$ cat src/rtl/tick_bcd_counter.sv
// N-digit BCD event counter driven by a fixed or LFSR-randomised tick prescaler,
// with up/down counting, pause/clear and a time-multiplexed 7-segment scan.
module tick_bcd_counter #(
  parameter int                    DIGITS     = 4,
  parameter int                    DIV_WIDTH  = 16,
  parameter int                    MAX_COUNT  = 10000,
  parameter int                    LFSR_WIDTH = 8,
  parameter logic [LFSR_WIDTH-1:0] LFSR_TAPS  = 8'hB8,
  parameter int                    RAND_BASE  = 8192,
  parameter int                    RAND_SHIFT = 5,
  parameter int                    SCAN_DIV   = 16
) (
  input  logic                    clk,
  input  logic                    rst_n,
  input  logic                    ena,
  input  logic                    mode_rand,
  input  logic                    count_down,
  input  logic                    pause,
  input  logic                    clear,
  output logic                    tick,
  output logic                    carry,
  output logic [4*DIGITS-1:0]     bcd,
  output logic [DIGITS-1:0]       dig_sel,
  output logic [6:0]              seg,
  output logic [LFSR_WIDTH-1:0]   lfsr
);

  localparam int BCD_W  = 4 * DIGITS;
  localparam int SCAN_W = (SCAN_DIV > 1) ? $clog2(SCAN_DIV) : 1;
  localparam int IDX_W  = (DIGITS > 1) ? $clog2(DIGITS) : 1;

  logic [DIV_WIDTH-1:0]  cnt;
  logic [DIV_WIDTH-1:0]  cmp;
  logic                  step;
  logic [BCD_W:0]        bcd_next;
  logic [LFSR_WIDTH-1:0] lfsr_next;
  logic [SCAN_W-1:0]     scan_cnt;
  logic [IDX_W-1:0]      dig_idx;
  logic [3:0]            sel_digit;

  // Ripple one BCD step across all digits; MSB of the result is the wrap flag.
  function automatic logic [BCD_W:0] bcd_step(input logic [BCD_W-1:0] v,
                                                input logic             down);
    logic [BCD_W-1:0] r;
    logic             c;
    logic [3:0]       d;
    r = v;
    c = 1'b1;
    for (int k = 0; k < DIGITS; k++) begin
      d = v[4*k +: 4];
      if (c) begin
        if (down) begin
          if (d == 4'd0) d = 4'd9;
          else begin
            d = d - 4'd1;
            c = 1'b0;
          end
        end else begin
          if (d == 4'd9) d = 4'd0;
          else begin
            d = d + 4'd1;
            c = 1'b0;
          end
        end
      end
      r[4*k +: 4] = d;
    end
    return {c, r};
  endfunction

  function automatic logic [LFSR_WIDTH-1:0] lfsr_step(input logic [LFSR_WIDTH-1:0] v);
    return v[0] ? ((v >> 1) ^ LFSR_TAPS) : (v >> 1);
  endfunction

  function automatic logic [6:0] seg_decode(input logic [3:0] d);
    case (d)
      4'd0:    return 7'h3F;
      4'd1:    return 7'h06;
      4'd2:    return 7'h5B;
      4'd3:    return 7'h4F;
      4'd4:    return 7'h66;
      4'd5:    return 7'h6D;
      4'd6:    return 7'h7D;
      4'd7:    return 7'h07;
      4'd8:    return 7'h7F;
      4'd9:    return 7'h6F;
      default: return 7'h00;
    endcase
  endfunction

  always_comb begin
    cmp = mode_rand ? (DIV_WIDTH'(RAND_BASE) + (DIV_WIDTH'(lfsr) << RAND_SHIFT))
                    : DIV_WIDTH'(MAX_COUNT);
    step      = (cnt >= cmp);
    bcd_next  = bcd_step(bcd, count_down);
    lfsr_next = lfsr_step(lfsr);
  end

  always_ff @(posedge clk or negedge rst_n) begin
    if (!rst_n) begin
      cnt      <= '0;
      bcd      <= '0;
      tick     <= 1'b0;
      carry    <= 1'b0;
      lfsr     <= LFSR_WIDTH'(1);
      scan_cnt <= '0;
      dig_idx  <= '0;
    end else if (ena) begin
      if (scan_cnt == SCAN_W'(SCAN_DIV - 1)) begin
        scan_cnt <= '0;
        dig_idx  <= (dig_idx == IDX_W'(DIGITS - 1)) ? '0 : dig_idx + 1'b1;
      end else begin
        scan_cnt <= scan_cnt + 1'b1;
      end
      tick  <= 1'b0;
      carry <= 1'b0;
      // clear outranks pause, which outranks a pending step
      if (clear) begin
        cnt <= '0;
        bcd <= '0;
      end else if (!pause) begin
        if (step) begin
          cnt   <= '0;
          tick  <= 1'b1;
          lfsr  <= lfsr_next;
          bcd   <= bcd_next[BCD_W-1:0];
          carry <= bcd_next[BCD_W];
        end else begin
          cnt <= cnt + 1'b1;
        end
      end
    end else begin
      tick  <= 1'b0;
      carry <= 1'b0;
    end
  end

  always_comb begin
    sel_digit = '0;
    for (int i = 0; i < DIGITS; i++) begin
      if (dig_idx == IDX_W'(i)) sel_digit = bcd[4*i +: 4];
    end
    dig_sel = DIGITS'(1) << dig_idx;
    seg     = seg_decode(sel_digit);
  end

endmodule

$ cat config.mk
export PLATFORM = asap7
export DESIGN_NAME = tick_bcd_counter
export DESIGN_NICKNAME = d
export VERILOG_FILES = /design/src/rtl/tick_bcd_counter.sv
export SDC_FILE = /design/constraint.sdc
export NUM_CORES = 1
export LEC_CHECK = 0
export ABC_CLOCK_PERIOD_IN_PS = 750
export BUFFER_PORTS_ARGS = -buffer_cell BUFx2_ASAP7_75t_R
export CORE_MARGIN = 1.2
export CORE_UTILIZATION = 35
export CORNER = TC
export DETAILED_ROUTE_END_ITERATION = 12
export PLACE_DENSITY = 0.66
export SLEW_MARGIN = 5
export SYNTH_ARGS = -nofsm -noshare
export SYNTH_HDL_FRONTEND = slang
export SYNTH_SLANG_ARGS = --single-unit
$ cat constraint.sdc
# times in ps, capacitances in fF
create_clock -name clk -period 750 [get_ports clk]
set_input_delay 37.5 -clock clk [delete_from_list [all_inputs] [get_ports clk]]
set_output_delay 37.5 -clock clk [all_outputs]
set_load 5 [all_outputs]
Yosys cells after proc, flatten, opt, wreduce, memory -nomap -nowiden

Memory sizes are Yosys's and may differ from the RTL's.
Index checks and enable logic that the tools add are counted.

Memory bits (read-only): 112
Output and inout port bits: 37
Memories: 1
Register bits after elaboration: 48

Equality and inequality tests: 9
Shift-type cells: 1
Bitwise logic cells: 3
Magnitude comparators: 1
Mux-type cells: 52
Add/sub/neg operators: 12
Reductions and logical operators: 16

Memories:

| memory          | words | width | read ports | clocked after memory_dff | wr ports | RTL line | source |
|---|---|---|---|---|---|---|---|
| (no name shown) | 16    | 7     | 1          | 0                        | 0        | 76       | `case (d)` |

Operators by type and width:

| cell                                                   | number |
|---|---|
| 2-to-1 mux 16 bit                                      | 6 |
| 2-to-1 mux 4 bit                                       | 20 |
| 2-to-1 mux 1 bit                                       | 23 |
| adder 4 x 1 -> 4 bit (second input constant)           | 5 |
| equality test 4 bit (second input constant)            | 5 |
| adder 16 x 1 -> 16 bit (second input constant)         | 1 |
| greater-or-equal comparator 16 x 15 -> 1 bit           | 1 |
| zero test 4 bit                                        | 4 |
| AND reduction 4 bit                                    | 4 |
| subtractor 4 x 1 -> 4 bit (second input constant)      | 4 |
| adder 14 x 13 -> 15 bit (first input constant)         | 1 |
| 2-to-1 mux 15 bit                                      | 1 |
| 2-to-1 mux 8 bit                                       | 1 |
| nonzero test 2 bit                                     | 4 |
| equality test 2 bit (second input constant)            | 2 |
| NOT 3 -> 4 bit                                         | 1 |
| AND reduction 2 bit                                    | 2 |
| << shifter 1 x 2 -> 4 bit (first input constant)       | 1 |
| AND reduction 3 bit                                    | 1 |
| adder 2 x 1 -> 2 bit (second input constant)           | 1 |
| equality test 2 x 1 -> 1 bit (second input constant)   | 1 |
| zero test 2 bit                                        | 1 |
| 2-to-1 mux 2 bit                                       | 1 |
| inequality test 2 x 1 -> 1 bit (second input constant) | 1 |
| NOT 1 bit                                              | 2 |

Longest topological paths before layout

Gate-level depths: netlist (run 1).

Depth after elaboration: 10
Gate-level depth with buffers: 8
Mapped depth without buffers: 8

Least setup slack after synthesis (run 1)

Ideal clock, no wire load.

Kind: reg-to-reg
From: reg lfsr[0]
To: reg bcd[10]
Clock period less this slack: 330.0 ps
Data required time: 722.3 ps
Buffers on the path: 0
Data arrival time: 302.3 ps
Cell stages (with the launch flop): 8
Library setup time: 27.7 ps
Setup slack: 420.0 ps
Cell sequence: DFFASRHQNx1 > INVx4 > AO222x2 > OA211x2 > OA22x2 > OA21x2 > OR5x2 > OAI22x1

Word-level cells in the longest chain between the ends: 5

RTL lines:

| element                                      | RTL line | source |
|---|---|---|
| start, declared                              | 25       | `output logic [LFSR_WIDTH-1:0] lfsr` |
| start signal, assigned                       | 125      | `lfsr <= lfsr_next;` |
| adder 14 x 13 -> 15 bit                      | 92       | `cmp = mode_rand ? (DIV_WIDTH'(RAND_BASE) + (DIV_WIDTH'(lfsr) << RAND_SHIFT))` |
| 2-to-1 mux 15 bit                            | 92       |  |
| greater-or-equal comparator 16 x 15 -> 1 bit | 94       | `step = (cnt >= cmp);` |
| nonzero test 2 bit (no source line)          | -        |  |
| AND reduction 4 bit (no source line)         | -        |  |
| end signal, assigned                         | 126      | `bcd <= bcd_next[BCD_W-1:0];` |
| end, declared                                | 22       | `output logic [4*DIGITS-1:0] bcd,` |

Every way passes these cells.
A chain may end at the register's enable or synchronous reset.

Worst setup path after layout (run 1)

From: reg dig_idx[0]
To: out seg[5]

Word-level cells in the longest chain between the ends: 6
Elaborated cells between the ends (all ways): 9
Those cells by class: eq/ne (3); mux (4); reduce/logical (1); memory (1)

RTL lines:

| element                       | RTL line | source |
|---|---|---|
| start, declared               | 38       | `logic [IDX_W-1:0] dig_idx;` |
| start signal, assigned        | 111      | `dig_idx <= (dig_idx == IDX_W'(DIGITS - 1)) ? '0 : dig_idx + 1'b1;` |
| zero test 2 bit               | 141      | `if (dig_idx == IDX_W'(i)) sel_digit = bcd[4*i +: 4];` |
| 2-to-1 mux 4 bit (3 in a row) | 141      |  |
| 2-to-1 mux 4 bit *            | 141      |  |
| memory (16 x 7 bit) *         | -        |  |
| end, declared                 | 24       | `output logic [6:0] seg,` |

Mark *: on every way between the ends. The rest lies on a longest branch, timed or not.

==> results.yml, run 1 <==
clocking:
  h-tree-depth: 2
  clk_pin_slew_ps: 26
  clock_latency_ps: 58
  cts.path.max_buffers: 2
  post_cts_resized: 0
  cts_tree: "done"
  cts_made_buffers: 5
  postCtsSetupBuffers: 0
  cts_root_buf: "BUFx4"
  ctsHoldBuffers: 0
  cts.sinks: 46
power:
  ir_worst_vdd_mv: 2.34
  p_sw_w: 0.000148
  power_density_mw_per_mm2: 5470
  comb_power_share: 0.612
  pwr-share-seq: 0.266
  leakagePower_nw: 42.5
  clockPowerShare: 0.122
  swShare: 0.471
  internal_power_w: 0.000167
routing:
  m3_wirelength_microns: 543
  vias_per_cell: 7.09
  wl_m2_microns: 394
  routed-via-count: 3958
  dr.pass1.iters: 4
  drt_iter0_drc: 55
  finalWirelength_microns: 1050
  route.detailed.drc: 0
  wl_m4_microns: 82
  ant_nets: 0
  wire_per_inst_microns: 1.88
yosys:
  ys_top_cells_by_area: "DFFASRHQNx1, AO21x1, OA21x2"
  syn_area_sq_um: 51.8
  synthArstFlopShare: 1.00
  yosysSeqAreaShare: 0.336
  synthFlopType: "DFFASRHQNx1"
  netlist.top_cell.by_area: "DFFASRHQNx1"
  yosys_warnings: 1
  synth_common_cells: "DFFASRHQNx1, INVx1, AO21x1"
  ys_seq_elements: 46
  avgSynthCellArea_sq_um: 0.127
  syn_inst: 408
  synth_cell_types: 38
  yosysTopAreaCellShare: 0.336
floorplan:
  num_rows: 44
  die_y_microns: 14.6
  die_width_microns: 14.6
  die_area_sq_um: 212
  start_util: 0.361
  core_area_sq_um: 144
  io_pins: 44
worst_setup_path:
  crit_type: "reg -> out"
  start_kind: "flop"
  crit_required_ps: 713
  end_kind: "output port"
  crit_path_frequent_cell: "OA211x2"
  crit_slowest_cell: "DFFASRHQNx1"
  critical_path.top_delay_family: "flip-flops"
  crit_fanout: 21
  arrival_ps: 397
  crit_chain: "NAND2x1 > OA211x2 > NOR2x1 > OA21x2 > OAI21x1 > OA211x2 > BUFx2"
  cp_num_buf_inv: 1
  slowest_delay_ps: 131
placed_design:
  dp_cells: 550
  routabilityCongestion: 0.541
  hpwl_microns: 783
  port_buffers: 43
timing:
  maxSlewHeadroom: 0.361
  rsz0062_at_grt: "false"
  slew_viol_final: 0
  hold_viol_final: 0
  max_freq_mhz: 2300
  setup_violations: 0
  period_share: 0.579
  fin_crit_ps: 434
  clock_skew_ps: 3.45
  tightestPinTransition_ps: 204
  tns_ps: 0
run:
  drv_cap: 0
global_route:
  grt_overflow_total: 0
  grt_pass1_vias: 3629
  grt_first_pass_wirelength_microns: 1710
  track_usage: 0.0602
  grt_start_max_net_pins: 47
status:
  run_status: "complete, no violations"
final_layout:
  fin_nets: 476
  drive_above_1_share: 0.345
  area_growth_pct: 11.1
  fin_cells: 558
  diodes: 0
hold_path:
  hold_class: "in -> reg"
[area by class of cell]
type	count	area, sq um
fillers	756	86.1
flip-flops and latches	46	17.4
well taps	88	2.57
multi-input cells	277	29.5
clock buffers	7	0.656
tie cells	46	2.01
repair buffers	43	3.13
inverters	50	2.27
clock inverters	1	0.0729
[cell usage in the layout, fill, tap and decap left out, types with 11 or more instances in the layout]
cell         instances
OA211x2             24
OA21x2              33
AO21x1              45
NOR2x1              19
OAI21x1             11
BUFx2               45
OR4x1               13
TIEHIx1             46
DFFASRHQNx1         46
NAND2x1             19
OR3x1               17
AND4x1              12
AND2x2              18
INVx1               46
[metal layers]
metal  up-vias  track usage  share of wire
M1        1505            -              -
M2        2208        0.130           0.38
M3         210        0.129           0.52
M4          35       0.0160          0.078
M5           0       0.0163          0.028
M6           0            0              0
M7           -            0              0
[worst paths after layout]
kind                          endpoint       start  slack, ps  depth (start not counted)
max                             seg[5]  dig_idx[0]        316                          7
min                        scan_cnt[0]         ena          7                          2
max reg2reg                     bcd[6]     lfsr[0]        364                          7
min reg2reg                    cnt[13]     cnt[13]         63                          1
max in group asynchronous      lfsr[0]       rst_n        652                          1
min in group asynchronous      lfsr[4]       rst_n         17                          1
[registers in the layout, indices dropped and copies added, names as in the netlist]
| register | flops |
|---|---|
| cnt | 14 |
| tick | 1 |
| carry | 1 |
| dig_idx | 2 |
| scan_cnt | 4 |
| bcd | 16 |
| lfsr | 8 |
[power groups by stage]
stage / clock [W] / sequential [W] / combinational (W)
finish: 0.0000385 / 0.0000839 / 0.000193
global route: 0.0000417 / 0.0000851 / 0.000201
CTS: 0.0000394 / 0.0000837 / 0.000194
detailed placement: 0 / 0.0000854 / 0.000194
global placement: 0 / 0.0000850 / 0.000193
floorplan: 0 / 0.0000738 / 0.000171
[metrics by stage]
step	util	cell area, sq um	total power, W	worst slack (ps)	hold WS, ps
6_report	0.401	57.6	0.000315	316	7.25
5_1_grt	0.401	57.6	0.000328	300	4.70
4_1_cts	0.401	57.6	0.000317	314	6.48
3_5_place_dp	0.396	56.9	0.000279	366	64.6
3_3_place_gp	0.396	56.9	0.000278	372	64.9
2_1_floorplan	-	53.8	0.000244	420	10.8
[cell families after synthesis]
kind of cell    after synthesis  synth area share
xor+xnor                     15            0.0464
simple gates                115             0.211
flops                        46             0.336
buf+inv                      84            0.0948
other cells                   1          0.000844
compound gates              147             0.310
Note: power is estimated with default switching activity, not from simulation.
==> run 2, diff against run 1 <==
ABC_CLOCK_PERIOD_IN_PS = 355   (was 750)
PLACE_DENSITY = 0.68   (was 0.66)
clock period = 355 ps   (was 750 ps; I/O delays follow)
==> results.yml, run 2 (synthesis gave the netlist of run 1 again) <==
run:
  drv_cap: 0
placed_design:
  port_buffers: 43
  routabilityCongestion: 0.560
  hpwl_microns: 815
  place_ws_ps: 27.6
clocking:
  cts_tree: "done"
  h-tree-depth: 2
  cts_made_buffers: 5
  clock_latency_ps: 59
  cts.sinks: 46
  cts.path.max_buffers: 2
  clk_pin_slew_ps: 27
  cts_root_buf: "BUFx4"
timing:
  tightestPinTransition_ps: 206
  clock_skew_ps: 4.48
  max_freq_mhz: 2880
  timing.final.ws_setup_ps: 7.60
  hold_viol_final: 0
  tns_ps: 0
  slew_viol_final: 0
  rsz0062_at_grt: "true"
  setup_violations: 0
  fin_crit_ps: 347
  period_share: 0.979
  maxSlewHeadroom: 0.358
routing:
  routed-via-count: 4182
  wl_m4_microns: 87
  top_layer: "M5"
  ant_nets: 0
  dr.pass1.iters: 4
  drt_iter0_drc: 68
  wire_per_inst_microns: 1.85
  vias_per_cell: 6.99
  finalWirelength_microns: 1110
  route.detailed.drc: 0
  wl_m2_microns: 418
  m3_wirelength_microns: 568
power:
  ir_worst_vdd_mv: 4.39
  leakagePower_nw: 49.4
  total_power_w: 0.000739
  power_density_mw_per_mm2: 12000
worst_setup_path:
  critical_path.top_delay_family: "compound AO/OA/AOI/OAI gates"
  crit_type: "reg -> out"
  path_depth: 8
  crit_chain: "BUFx3 > NAND2x1 > OA211x2 > NOR2x2 > OA21x2 > OAI21x1 > OA211x2 > BUFx3"
  r2r_cells: 7
  crit_fanout: 4
  crit_slowest_cell: "DFFASRHQNx1"
  slowest_delay_ps: 75
  end_kind: "output port"
  start_kind: "flop"
  crit_required_ps: 337
  arrival_ps: 330
  cp_num_buf_inv: 2
global_route:
  grt_first_pass_wirelength_microns: 1780
  track_usage: 0.0628
  grt_overflow_total: 0
  grt_pass1_vias: 3734
  grt_start_max_net_pins: 47
final_layout:
  fin_util: 0.428
  largestRegisters: "bcd: 16 flops, cnt: 14 flops, lfsr: 8 flops"
  area_growth_pct: 18.8
  diodes: 0
  mostFrequentLayoutCells: "INVx1, DFFASRHQNx1, TIEHIx1"
  drive_above_1_share: 0.404
  largest_register_ffs: 16
  regMostFlops: "bcd"
  fillers: 735
  fin_nets: 516
floorplan:
  num_rows: 44
  start_util: 0.361
  io_pins: 44
  core_area_sq_um: 144
  die_width_microns: 14.6
  die_y_microns: 14.6
  die_area_sq_um: 212
status:
  run_status: "complete, no violations"
hold_path:
  hold_depth: 4
  hold_class: "in -> reg"
run 2: cell count changes in the layout (fill, tap and decap cells not counted), sizes merged:
cell,delta
BUF,+39
INV,+1
run 2: tightest hold or removal path, delay by kind of cell:
kind            cells  cell delay (ps)
simple gates        2               38
buf+inv             1               16
compound gates      1                8
run 2: worst paths after layout:
kind / startpoint / end / slack (ps)
max: dig_idx[0] / seg[5] / 8
min: pause / bcd[0] / 3
max reg2reg: cnt[1] / cnt[10] / 19
min reg2reg: cnt[13] / cnt[13] / 65
max in group asynchronous: rst_n / lfsr[0] / 263
min in group asynchronous: rst_n / lfsr[1] / 11
run 2: cell type report:
type	count	area, sq um	area share
Tie cell	46	2.01	0.0327
Sequential cell	46	17.4	0.283
Clock buffer	6	0.583	0.00947
Multi-Input combinational cell	277	29.7	0.483
Inverter	50	2.27	0.0369
Timing Repair Buffer	83	6.79	0.110
Clock inverter	2	0.160	0.00260
Tap cell	88	2.57	0.0417
run 2: power breakdown:
group          switching (W)  internal [W]
Sequential         0.0000212      0.000133
Combinational       0.000264      0.000238
Clock              0.0000517     0.0000309
run 2: per-layer routing:
metal,vias to the layer above,GRT usage
M7,-,0
M6,0,0
M5,0,0.0185
M4,38,0.0160
M3,220,0.128
M2,2339,0.142
M1,1585,-
run 2: metrics by stage:
stage / hold slack (ps) / instances / instance area, sq um
2_1_floorplan: -8.92 / 453 / 53.8
3_3_place_gp: 54.0 / 576 / 59.2
3_5_place_dp: 53.9 / 576 / 59.2
4_1_cts: 0.979 / 591 / 60.7
5_1_grt: 0.901 / 598 / 61.6
6_report: 2.68 / 598 / 61.6
run 2: repair_timing:
item,in CTS,in global routing
pin swaps,1,4
cloned,0,2
hold endpoints to repair,5,0
resized for setup,3,9
hold buffers,2,0
setup buffers,5,5
endpoints found under the setup margin,7,6
==> run 3, diff against run 2 <==
PLACE_DENSITY = default   (was 0.68)
PLACE_DENSITY_LB_ADDON = 0.1   (was default)
==> results.yml, run 3 (synthesis gave the netlist of run 1 again) <==
clocking:
  cts.sinks: 46
  clock_latency_ps: 59
  clk_pin_slew_ps: 26
  cts_root_buf: "BUFx4"
  cts_made_buffers: 5
  cts.path.max_buffers: 2
  cts_tree: "done"
  h-tree-depth: 2
timing:
  tns_ps: 0
  setup_violations: 0
  clock_skew_ps: 3.53
  hold_viol_final: 0
  timing.final.ws_setup_ps: 12.8
  max_freq_mhz: 2920
  timing.hold.ws_ps: 3.48
  period_share: 0.964
  rsz0062_at_grt: "false"
  fin_crit_ps: 342
  maxSlewHeadroom: 0.329
  tightestPinTransition_ps: 215
  slew_viol_final: 0
routing:
  dr.pass1.iters: 4
  drt_iter0_drc: 89
  finalWirelength_microns: 1150
  route.detailed.drc: 0
  wl_m2_microns: 520
  routed-via-count: 4161
  wire_per_inst_microns: 1.92
  m3_wirelength_microns: 537
  vias_per_cell: 6.92
  ant_nets: 0
  wl_m4_microns: 60
placed_design:
  routabilityCongestion: 0.531
  post_dp_cell_area_sq_um: 59.6
  hpwl_microns: 844
  port_buffers: 43
  place_ws_ps: 29.1
  dp_cells: 581
worst_setup_path:
  r2r_cells: 8
  cp-endpoint: "seg[0]"
  start_kind: "flop"
  crit_fanout: 10
  crit_chain: "BUFx6f > NAND2x1 > OA211x2 > NOR2x2 > NAND2x1 > AOI21x1 > AOI21x1 > AND2x2 > BUFx2"
  end_kind: "output port"
  cp-startpoint: "dig_idx[0]"
  crit_required_ps: 337
  slowest_delay_ps: 72
  crit_slowest_cell: "DFFASRHQNx1"
  rr_startpoint: "lfsr[2]"
  regToRegSetupSlack_ps: 24
  arrival_ps: 324
  crit_type: "reg -> out"
  regToRegEndpoint: "bcd[6]"
global_route:
  grt_pass1_vias: 3780
  grt_start_max_net_pins: 47
  track_usage: 0.0676
  grt_first_pass_wirelength_microns: 1880
  grt_overflow_total: 0
final_layout:
  largest_register_ffs: 16
  diodes: 0
  fin_cells: 601
  fin_nets: 520
  area_growth_pct: 19.4
  finalInstanceArea_sq_um: 61.9
  largestRegisters: "bcd: 16 flops, cnt: 14 flops, lfsr: 8 flops"
  mostFrequentLayoutCells: "INVx1, DFFASRHQNx1, TIEHIx1"
  drive_above_1_share: 0.407
  fillers: 762
  regMostFlops: "bcd"
floorplan:
  die_width_microns: 14.6
  num_rows: 44
  core_area_sq_um: 144
  die_y_microns: 14.6
  start_util: 0.361
  io_pins: 44
  die_area_sq_um: 212
power:
  leakagePower_nw: 50.0
  comb_power_share: 0.683
  ir_worst_vdd_mv: 4.49
  pwr-share-seq: 0.206
  internal_power_w: 0.000404
  swShare: 0.451
  power_density_mw_per_mm2: 11900
  p_sw_w: 0.000332
  clockPowerShare: 0.111
run:
  drv_cap: 0
hold_path:
  hold_class: "in -> reg"
status:
  run_status: "complete, no violations"
==> run 3: how the worst min path moves through the flow <==
stage | start | cells after the start | slack, ps | end
6_report | ena | 3 | 3 | scan_cnt[0]
5_1_grt | ena | 3 | 0.5 | scan_cnt[0]
4_1_cts | ena | 3 | 1 | scan_cnt[0]
3_5_place_dp | ena | 2 | 54 | scan_cnt[0]
3_3_place_gp | ena | 2 | 54 | scan_cnt[0]
2_1_floorplan | rst_n | 0 | -9 | lfsr[0]
==> run 3: layer usage <==
layer	vias up	track usage	share of wire
M1	1592	-	-
M2	2385	0.168	0.45
M3	155	0.126	0.47
M4	29	0.0182	0.052
M5	0	0.0177	0.029
M6	0	0	0
M7	-	0	0
==> run 3: what timing repair did <==
item / in CTS / in global routing
hold buffers: 4 / 0
pin swaps: 0 / 1
endpoints found under the hold margin: 8 / 0
setup buffers: 3 / 6
gates resized for setup: 3 / 8
setup endpoints to repair: 6 / 6
==> run 3: through the flow <==
step	total power (W)	util
after floorplan	0.000516	-
after global placement	0.000605	0.415
after detailed placement	0.000607	0.415
after CTS	0.000699	0.424
after global routing	0.000770	0.431
final	0.000736	0.431
==> run 3: cell type report <==
type	instances	area [sq um]	area share
Multi-Input combinational cell	277	29.7	0.480
Tap cell	88	2.57	0.0415
Inverter	50	2.27	0.0367
Timing Repair Buffer	87	7.20	0.116
Sequential cell	46	17.4	0.282
Tie cell	46	2.01	0.0325
Clock inverter	1	0.0875	0.00141
Clock buffer	6	0.583	0.00942
==> run 3: power by group through the flow <==
stage          Clock [W]  Combinational, W  Sequential (W)
5_1_grt        0.0000885          0.000528        0.000153
2_1_floorplan          0          0.000360        0.000156
3_5_place_dp           0          0.000450        0.000157
3_3_place_gp           0          0.000448        0.000157
6_report       0.0000816          0.000503        0.000152
4_1_cts        0.0000843          0.000463        0.000151
==> run 3: worst max-delay path, delay by kind of cell (launching register included) <==
| kind | cells | cell delay, ps |
|---|---|---|
| AO/OA/AOI/OAI | 3 | 61 |
| AND/OR/NAND/NOR | 4 | 74 |
| buffers and inverters | 2 | 56 |
| flip-flops | 1 | 72 |
